### config.mk
export PLATFORM = ihp-sg13g2
export DESIGN_NAME = ddr_deserializer
export DESIGN_NICKNAME = d
export VERILOG_FILES = /design/src/rtl/ddr_deserializer.sv
export SDC_FILE = /design/constraint.sdc
export NUM_CORES = 1
export LEC_CHECK = 0
export BUFFER_PORTS_ARGS = -buffer_cell sg13g2_buf_2
export CAP_MARGIN = 40
export CORE_ASPECT_RATIO = 0.5
export CORE_UTILIZATION = 34
export CTS_CLUSTER_SIZE = 5
export DETAILED_ROUTE_END_ITERATION = 7
export PLACE_DENSITY = 0.62
export SLEW_MARGIN = 20
export SYNTH_ARGS = -nofsm -noshare
export SYNTH_HDL_FRONTEND = slang
export SYNTH_SLANG_ARGS = --single-unit
### constraint.sdc
create_clock -name clk -period 2.4 [get_ports clk]
set_input_delay 0.12 -clock clk [delete_from_list [all_inputs] [get_ports clk]]
set_output_delay 0.12 -clock clk [all_outputs]
set_load 0.01 [all_outputs]
### src/rtl/ddr_deserializer.sv
// DDR bit-pair deserializer: hunts for SYNC_WORD at either bit phase, then
// emits FRAME_LEN payload bytes on a registered strobe and resumes hunting.
module ddr_deserializer #(
    parameter logic [7:0] SYNC_WORD = 8'hA5,
    parameter int         FRAME_LEN = 4
) (
    input  logic       clk,
    input  logic       rst,
    input  logic       in_valid,
    input  logic       d_rise,
    input  logic       d_fall,
    output logic [7:0] out_data,
    output logic       out_valid,
    output logic       sof,
    output logic       frame_done,
    output logic       locked
);

    typedef enum logic {
        HUNT   = 1'b0,
        LOCKED = 1'b1
    } state_t;

    localparam logic [7:0] LAST_IDX = 8'(FRAME_LEN - 1);

    state_t      state_q, state_d;
    logic [6:0]  hist_q, hist_d;
    logic [2:0]  hvalid_q, hvalid_d;
    logic [1:0]  pair_q, pair_d;
    logic [7:0]  byte_q, byte_d;
    logic        phase_q, phase_d;
    logic [7:0]  out_data_q, out_data_d;
    logic        out_valid_q, out_valid_d;
    logic        sof_q, sof_d;
    logic        done_q, done_d;

    // Only seven history bits need storing: the windows are taken from the
    // 9-bit post-shift view, whose top two bits come from the stored seven.
    logic [8:0]  hist_w;
    logic [7:0]  odd_win, even_win;
    logic        odd_hit, even_hit;

    assign hist_w   = {hist_q, d_rise, d_fall};
    assign odd_win  = hist_w[8:1];
    assign even_win = hist_w[7:0];

    always_comb begin
        state_d     = state_q;
        hist_d      = hist_q;
        hvalid_d    = hvalid_q;
        pair_d      = pair_q;
        byte_d      = byte_q;
        phase_d     = phase_q;
        out_data_d  = out_data_q;
        out_valid_d = 1'b0;
        sof_d       = 1'b0;
        done_d      = 1'b0;
        odd_hit     = 1'b0;
        even_hit    = 1'b0;

        if (in_valid) begin
            hist_d = hist_w[6:0];
            unique case (state_q)
                HUNT: begin
                    hvalid_d = (hvalid_q == 3'd5) ? 3'd5 : hvalid_q + 3'd1;
                    odd_hit  = (hvalid_d == 3'd5) && (odd_win == SYNC_WORD);
                    even_hit = (hvalid_d >= 3'd4) && (even_win == SYNC_WORD);
                    if (odd_hit || even_hit) begin
                        // odd window holds the earlier-in-time alignment
                        phase_d = odd_hit;
                        pair_d  = 2'd0;
                        byte_d  = 8'd0;
                        state_d = LOCKED;
                    end
                end
                LOCKED: begin
                    pair_d = pair_q + 2'd1;
                    if (pair_q == 2'd3) begin
                        out_valid_d = 1'b1;
                        out_data_d  = phase_q ? odd_win : even_win;
                        sof_d       = (byte_q == 8'd0);
                        done_d      = (byte_q == LAST_IDX);
                        byte_d      = byte_q + 8'd1;
                        if (byte_q == LAST_IDX) begin
                            state_d  = HUNT;
                            hvalid_d = 3'd0;
                        end
                    end
                end
                default: state_d = HUNT;
            endcase
        end
    end

    always_ff @(posedge clk) begin
        if (rst) begin
            state_q     <= HUNT;
            hist_q      <= '0;
            hvalid_q    <= '0;
            pair_q      <= '0;
            byte_q      <= '0;
            phase_q     <= 1'b0;
            out_data_q  <= 8'h00;
            out_valid_q <= 1'b0;
            sof_q       <= 1'b0;
            done_q      <= 1'b0;
        end else begin
            state_q     <= state_d;
            hist_q      <= hist_d;
            hvalid_q    <= hvalid_d;
            pair_q      <= pair_d;
            byte_q      <= byte_d;
            phase_q     <= phase_d;
            out_data_q  <= out_data_d;
            out_valid_q <= out_valid_d;
            sof_q       <= sof_d;
            done_q      <= done_d;
        end
    end

    assign out_data   = out_data_q;
    assign out_valid  = out_valid_q;
    assign sof        = sof_q;
    assign frame_done = done_q;
    assign locked     = (state_q == LOCKED);

endmodule

### Word level (Yosys, flattened, before mapping)

Index checks and enable logic that the tools add are counted.

* reduce and logical (&&, ||, !) cells: 11
* eq/ne operators: 9
* muxes and demuxes: 15
* bitwise logic cells: 3
* magnitude comparators: 1
* add/sub/neg operators: 3

Operators by type and width (number)
* 8-bit 2-to-1 mux: 3
* 8-bit == test, second input constant: 2
* 8-bit one-hot mux with 2 select lines: 1
* 3-bit AND reduction: 4
* 3-bit 2-to-1 mux: 3
* 8-bit by 1-bit adder with 8-bit output, second input constant: 1
* 8-bit by 2-bit == test with 1-bit output, second input constant: 1
* 8-bit zero test: 1
* 3-bit == test, second input constant: 2
* 3-bit one-hot mux with 2 select lines: 1
* 1-bit 2-to-1 mux: 4
* 2-bit by 1-bit inequality test with 1-bit output, second input constant: 2
* 2-bit one-hot mux with 2 select lines: 1
* 4-bit OR reduction: 1
* 3-bit by 1-bit adder with 3-bit output, second input constant: 1
* 3-bit greater-or-equal comparator, second input constant: 1
* 1-bit NOT: 3
* 3-bit OR reduction: 1
* 2-bit by 1-bit adder with 2-bit output, second input constant: 1
* 2-bit == test, second input constant: 1
* 1-bit logical AND: 2
* 2-bit 2-to-1 mux: 1
* 2-bit inequality test, second input constant: 1
* 1-bit one-hot mux with 2 select lines: 1
* 2 further kinds: 2

* logic and storage cells: 52
* output and inout port bits: 12
* register bits after elaboration: 33

### Longest topological paths before layout

Gate-level depths: netlist of run 1.

* word-level depth: 7
* depth in mapped cells: 7
* gate-level depth less buffers: 5

### Least setup slack after synthesis of run 1

Ideal clock, no wire load.

* path kind: register -> register
* from: register byte_q[0]
* to: register byte_q[7]
* path buffers: 0
* stages on the path, launching flop included: 6
* arrival time: 0.842 ns
* path slack: 1.430 ns
* cells stage by stage: dfrbpq_1 nand4_1 nor2_2 nand3_1 or4_1 o21ai_1

* word-level cells in the longest chain between the ends: 3

RTL lines
* start: declaration: line 30 `logic [7:0] byte_q, byte_d;`
* start signal: assignment: line 112 `byte_q <= byte_d;`
* 8-bit by 1-bit adder with 8-bit output: line 83 `byte_d = byte_q + 8'd1;`
* 8-bit 2-to-1 mux: line 78 `if (pair_q == 2'd3) begin`
* 8-bit one-hot mux with 2 select lines: line 63 `unique case (state_q)`

Every way passes these cells. The select of a mux whose other input is x is not followed.
A chain may end at the register's enable or synchronous reset.

### Worst setup path in the final report of run 1

* from: register state_q (netlist: locked)
* to: register out_data_q[0] (netlist: out_data[0])

* word-level cells in the longest chain between the ends: 1

RTL lines
* start: declaration: line 26 `state_t state_q, state_d;`
* start signal: assignment: line 108 `state_q <= state_d;`
* 3-bit AND reduction (no source line)
* end signal: assignment: line 114 `out_data_q <= out_data_d;`
* end: declaration: line 32 `logic [7:0] out_data_q, out_data_d;`

Every way passes these cells.

==> results.ini, run 1 <==
[global_route]
grt_pass1_vias=1502
track_usage_pct=4.418
grt_overflow_total=0
grt_pass1_wl_microns=8798
grt_max_degree=9
antenna_found_initial=0

[critical_path]
path_cells=buf_1 > nand4_1 > buf_1 > buf_1 > a21oi_1 > a21oi_1 > nor2_1
crit_path_start_kind=register
r2r_slack_ns=1.11
cp.arrival_ns=1.39
worstReg2RegEnd=out_data[0]
critPathKind=reg -> reg
rr_worst_depth=7
slowest_delay_ns=0.23
cp.required_ns=2.50
crit_path_frequent_cell=buf_1
critPathBufInv=3
crit_path_max_fanout=8
crit_path_top_delay_cell=dfrbpq_1
worstSetupEndpointType=register
crit_family=buffers and inverters
r2r-start=locked

[job]
drv_cap=0

[floorplan]
ios=17
rows=17
die_area_sq_um=17640
dieHeight_microns=103.1
core-area_sq_um=8729
die_x_microns=171.1
taps=0
start_util_pct=36.08

[power_and_ir_drop]
switchingPower_uw=171.9
ir_drop_uv=2233
p_sw_share_pct=15.86
power_density_nw_per_um2=294.9
combPwrFrac_pct=3.6
leakagePower_nw=326.6
total_power_mw=1.084
p_int_uw=911.5
power.share.clock_pct=26.3
power_frac_seq_pct=70.0

[place]
portBuffers=16
dp_hpwl_microns=3882
gp_congestion=0.4665

[yosys]
synth_area_per_cell_sq_um=15.44
ys_seq_area_share_pct=51.33
syn_inst=204
yosysWarnings=1
syn_area_sq_um=3150
ys_ff_latch=33
ys_types=28

[hold_path]
min_delay_path_depth=3
hold_path_class=in -> reg
whs_endpoint=hist_q[0]
min_from=d_fall

[routing]
wirelength_microns=5175
drc=0
drtIter0Drc=64
vias=1473
via_per_inst=5.456
antenna_left=0
wl_per_cell_microns=19.17
firstDrtPassIters=4

[timing]
finalSetupViolations=0
fanout_violations=0
relSlewSlack_pct=91.10
worst_slew_pin_slew_ns=0.2233
rsz0062_at_grt=no
min_period_over_period_pct=53.72
fin_tns_setup_ns=0
drv_slew=0
fmax_mhz=775.6
hold_violations=0
clock_skew_ns=0.005938
finalCriticalPeriod_ns=1.289

[clock_network]
clock_latency_ns=0.23
clock-root-buffer=buf_4
clock-sinks=33
h-tree-depth=3
cts_tree=done
cts_buffers=9
cts_hold_buf=0
cts_repair_resize_count=0
clockBufferDepth=2
post-cts-setup-buffers=0
clkTransAtPathRegs_ns=0.04

[status]
status=finished clean

[finish]
synthToLayoutAreaGrowth_pct=16.65
fill_cells=554
final_cell_mix=a21oi_1, dfrbpq_1, tiehi
drive_gt1_share_pct=11.85
diodes=0
final_common_cell=a21oi_1
fin_nets=270

-- registers in the layout, summed over array words and instances (netlist names) --
| signal | flops |
|---|---|
| out_data | 8 |
| frame_done | 1 |
| pair_q | 2 |
| sof | 1 |
| hist_q | 7 |
| locked | 1 |
| byte_q | 8 |
| hvalid_q | 3 |
| out_valid | 1 |
| phase_q | 1 |
-- stage by stage --
step	cell area [sq um]	std cells	worst slack (ns)	hold slack, ns	util (%)
finish	3674	270	1.111	0.1026	42.09
global route	3674	270	0.9550	0.09942	42.09
CTS	3674	270	1.097	0.09986	42.09
detailed placement	3505	254	1.126	0.2970	40.16
global placement	3505	254	1.182	0.3006	40.16
floorplan	3382	236	1.430	0.2299	-
-- worst max-delay path by stage --
stage	end	start	slack [ns]	cells past startpoint
2_1_floorplan	byte_q[7]	byte_q[0]	1.43	5
3_3_place_gp	out_data[1]	locked	1.18	7
3_5_place_dp	out_data[0]	locked	1.13	7
4_1_cts	out_data[6]	locked	1.10	7
5_1_grt	out_data[6]	locked	0.96	7
6_report	out_data[0]	locked	1.11	7
-- final cells by class --
type | instances | area (sq um) | area share [%]
clock buffers | 9 | 130.6 | 3.556
clock inverters | 7 | 38.10 | 1.037
inverters | 10 | 56.25 | 1.531
multi-input cells | 152 | 1375 | 37.43
flip-flops and latches | 33 | 1617 | 44.00
tie cells | 33 | 239.5 | 6.519
repair buffers | 26 | 217.7 | 5.926
-- logic make-up after synthesis --
group | after synthesis | share of synthesized area (%)
flip-flops | 33 | 51.33
XOR/XNOR | 1 | 0.4609
other | 1 | 0.2304
AND/OR/NAND/NOR | 95 | 26.39
AO/OA/AOI/OAI | 56 | 16.81
buffers and inverters | 18 | 4.782
-- metal layers --
metal | track usage [%] | vias to the layer above | routed length, microns
Metal1 | - | 819 | -
Metal2 | 11.10 | 636 | 2722
Metal3 | 7.004 | 18 | 2377
Metal4 | 0 | 0 | 75
Metal5 | 0 | - | 0
-- power by group through the flow --
stage / logic (mW) / clock network [mW] / registers (mW)
finish: 0.0394 / 0.285 / 0.759
global route: 0.0460 / 0.321 / 0.759
CTS: 0.0390 / 0.295 / 0.759
detailed placement: 0.0388 / 0 / 0.768
global placement: 0.0380 / 0 / 0.768
floorplan: 0.0299 / 0 / 0.766
-- worst register-to-register path: cells and delay by family (launching register included) --
family          cells  stage delay (ns)
buf+inv             3             0.50
simple gates        2             0.29
flops               1             0.23
compound gates      2             0.13
-- cells in the mapped netlist --
cell type / instances / share of area (%)
dfrbpq_1: 33 / 51
buf_2: 2 / 0.58
nand2_1: 30 / 6.9
a221oi_1: 1 / 0.46
nor4_1: 3 / 1.0
nand2_2: 1 / 0.35
and2_1: 1 / 0.29
a21oi_1: 34 / 9.8
nand4_1: 2 / 0.69
nor2_1: 21 / 4.8
or4_1: 1 / 0.46
o21ai_1: 12 / 3.5
nor2_2: 2 / 0.69
or2_1: 2 / 0.58
a22oi_1: 9 / 3.1
nor2b_1: 2 / 0.58
nand3b_1: 3 / 1.2
inv_1: 9 / 1.6
nand2b_1: 16 / 4.6
nand3_1: 6 / 1.7
nor3_1: 2 / 0.58
tiehi: 1 / 0.23
xnor2_1: 1 / 0.46
inv_2: 1 / 0.23
buf_8: 2 / 1.5
nand2b_2: 1 / 0.46
buf_1: 4 / 0.92
nor4_2: 2 / 1.4
(Power assumes the default switching activity.)
==> run 2: changes to the inputs <==
Settings changed: PLACE_DENSITY 0.62 to 0.64.
Clock period 2.4 ns to 1.1 ns, I/O delays scaled along.
==> results.ini, run 2 (synthesis results as in run 1) <==
[floorplan]
start_util_pct=36.08
dieHeight_microns=103.1
core-area_sq_um=8729
die_x_microns=171.1
taps=0
ios=17
rows=17
die_area_sq_um=17640

[finish]
drive_gt1_share_pct=14.69
utilization_pct=43.80
layout.cells.non_filler=286
register_area_sq_um=1622
diodes=0
fill_cells=558
final_cell_mix=a21oi_1, tiehi, nand2_1, dfrbpq_1, nor2_1
synthToLayoutAreaGrowth_pct=21.37
fin_nets=286
multi_input_area_sq_um=1381

[critical_path]
crit_family=buffers and inverters
worstSetupEndpointType=register
critPathKind=reg -> reg
crit_path_max_fanout=7
slowest_delay_ns=0.24
crit_path_top_delay_cell=dfrbpq_1
path_cells=nand4_1 > buf_2 > buf_2 > a21oi_1 > a21oi_1 > nor2_1
cp.required_ns=1.20
crit_path_start_kind=register
critPathBufInv=2
cp.arrival_ns=1.12

[clock_network]
cts_tree=done
cts_buffers=9
clockBufferDepth=2
clock-root-buffer=buf_4
clock_latency_ns=0.23
clkTransAtPathRegs_ns=0.04
h-tree-depth=3
clock-sinks=33
cts_hold_buf=0

[power_and_ir_drop]
ir_drop_uv=4566
power_density_nw_per_um2=620.7
leakagePower_nw=316.2
total_power_mw=2.373

[timing]
finalSetupViolations=0
setup_ws_ns=0.08301
fmax_mhz=983.3
finalCriticalPeriod_ns=1.017
min_period_over_period_pct=92.45
rsz0062_at_grt=yes
worst_slew_pin_slew_ns=0.2563
relSlewSlack_pct=89.78
clock_skew_ns=0.006276
fanout_violations=0
drv_slew=0
hold_violations=0

[place]
dp_hpwl_microns=4139
portBuffers=16
dp.cells=264
gp_congestion=0.4828
pre_cts_slack_ns=0.01878

[routing]
drtIter0Drc=108
firstDrtPassIters=4
antenna_left=0
wirelength_microns=5565
wl_metal3_microns=2541
dr_wl_metal4_microns=74
wl_metal2_microns=2950
vias=1545
via_per_inst=5.402
drc=0
wl_per_cell_microns=19.46

[global_route]
track_usage_pct=4.729
grt_pass1_vias=1612
grt_pass1_wl_microns=9489
grt_max_degree=9
grt_overflow_total=0
antenna_found_initial=0

[status]
status=finished clean

[job]
drv_cap=0

[hold_path]
hold_path_class=in -> reg

-- run 2: changes by cell type in the layout (fill, tap and decap cells not counted) --
cell | before | now
buf_1 | 10 | 20
buf_2 | 16 | 20
dfrbpq_1 | 33 | 30
dfrbpq_2 | 0 | 3
buf_4 | 9 | 11
a21oi_1 | 34 | 33
a21oi_2 | 0 | 1
-- run 2: layout make-up --
type | count | share of cell area, %
Clock buffer | 9 | 3.417
Tie cell | 33 | 6.265
Clock inverter | 7 | 0.9967
Timing Repair Buffer | 42 | 9.302
Multi-Input combinational cell | 152 | 36.12
Inverter | 10 | 1.471
Sequential cell | 33 | 42.43
-- run 2: stage by stage --
step / hold slack, ns / cell area (sq um) / setup TNS, ns
finish: 0.02784 / 3823 / 0
global route: 0.03226 / 3823 / -0.06286
CTS: 0.01527 / 3752 / 0
detailed placement: 0.2594 / 3583 / 0
global placement: 0.2568 / 3583 / 0
floorplan: 0.1649 / 3382 / 0
-- run 2: report_power, final --
| part | switching, mW | internal, mW |
|---|---|---|
| combinational | 0.0647 | 0.0304 |
| clock | 0.305 | 0.318 |
| sequential | 0.0106 | 1.64 |
| total | 0.380 | 1.99 |
-- run 2: worst paths after layout --
check                   start          end  slack, ns  cells after the start
hold reg to reg   out_data[3]  out_data[3]       0.30                      2
hold / removal            rst      phase_q       0.03                      2
setup / recovery    pair_q[1]  out_data[2]       0.08                      6
setup reg to reg    pair_q[1]  out_data[2]       0.08                      6
-- run 2: routing by layer --
metal / GRT usage (%) / part of all wire, %
Metal3: 8.025 / 46
Metal4: 0 / 1.3
Metal2: 11.20 / 53
Metal5: 0 / 0
-- run 2: repair_timing --
action                                  in CTS  in global routing
endpoints found under the setup margin       1                 13
resized for setup                            0                  4
pin swaps                                    1                  7
setup buffers                                0                  6
hold endpoints to repair                     0                  0
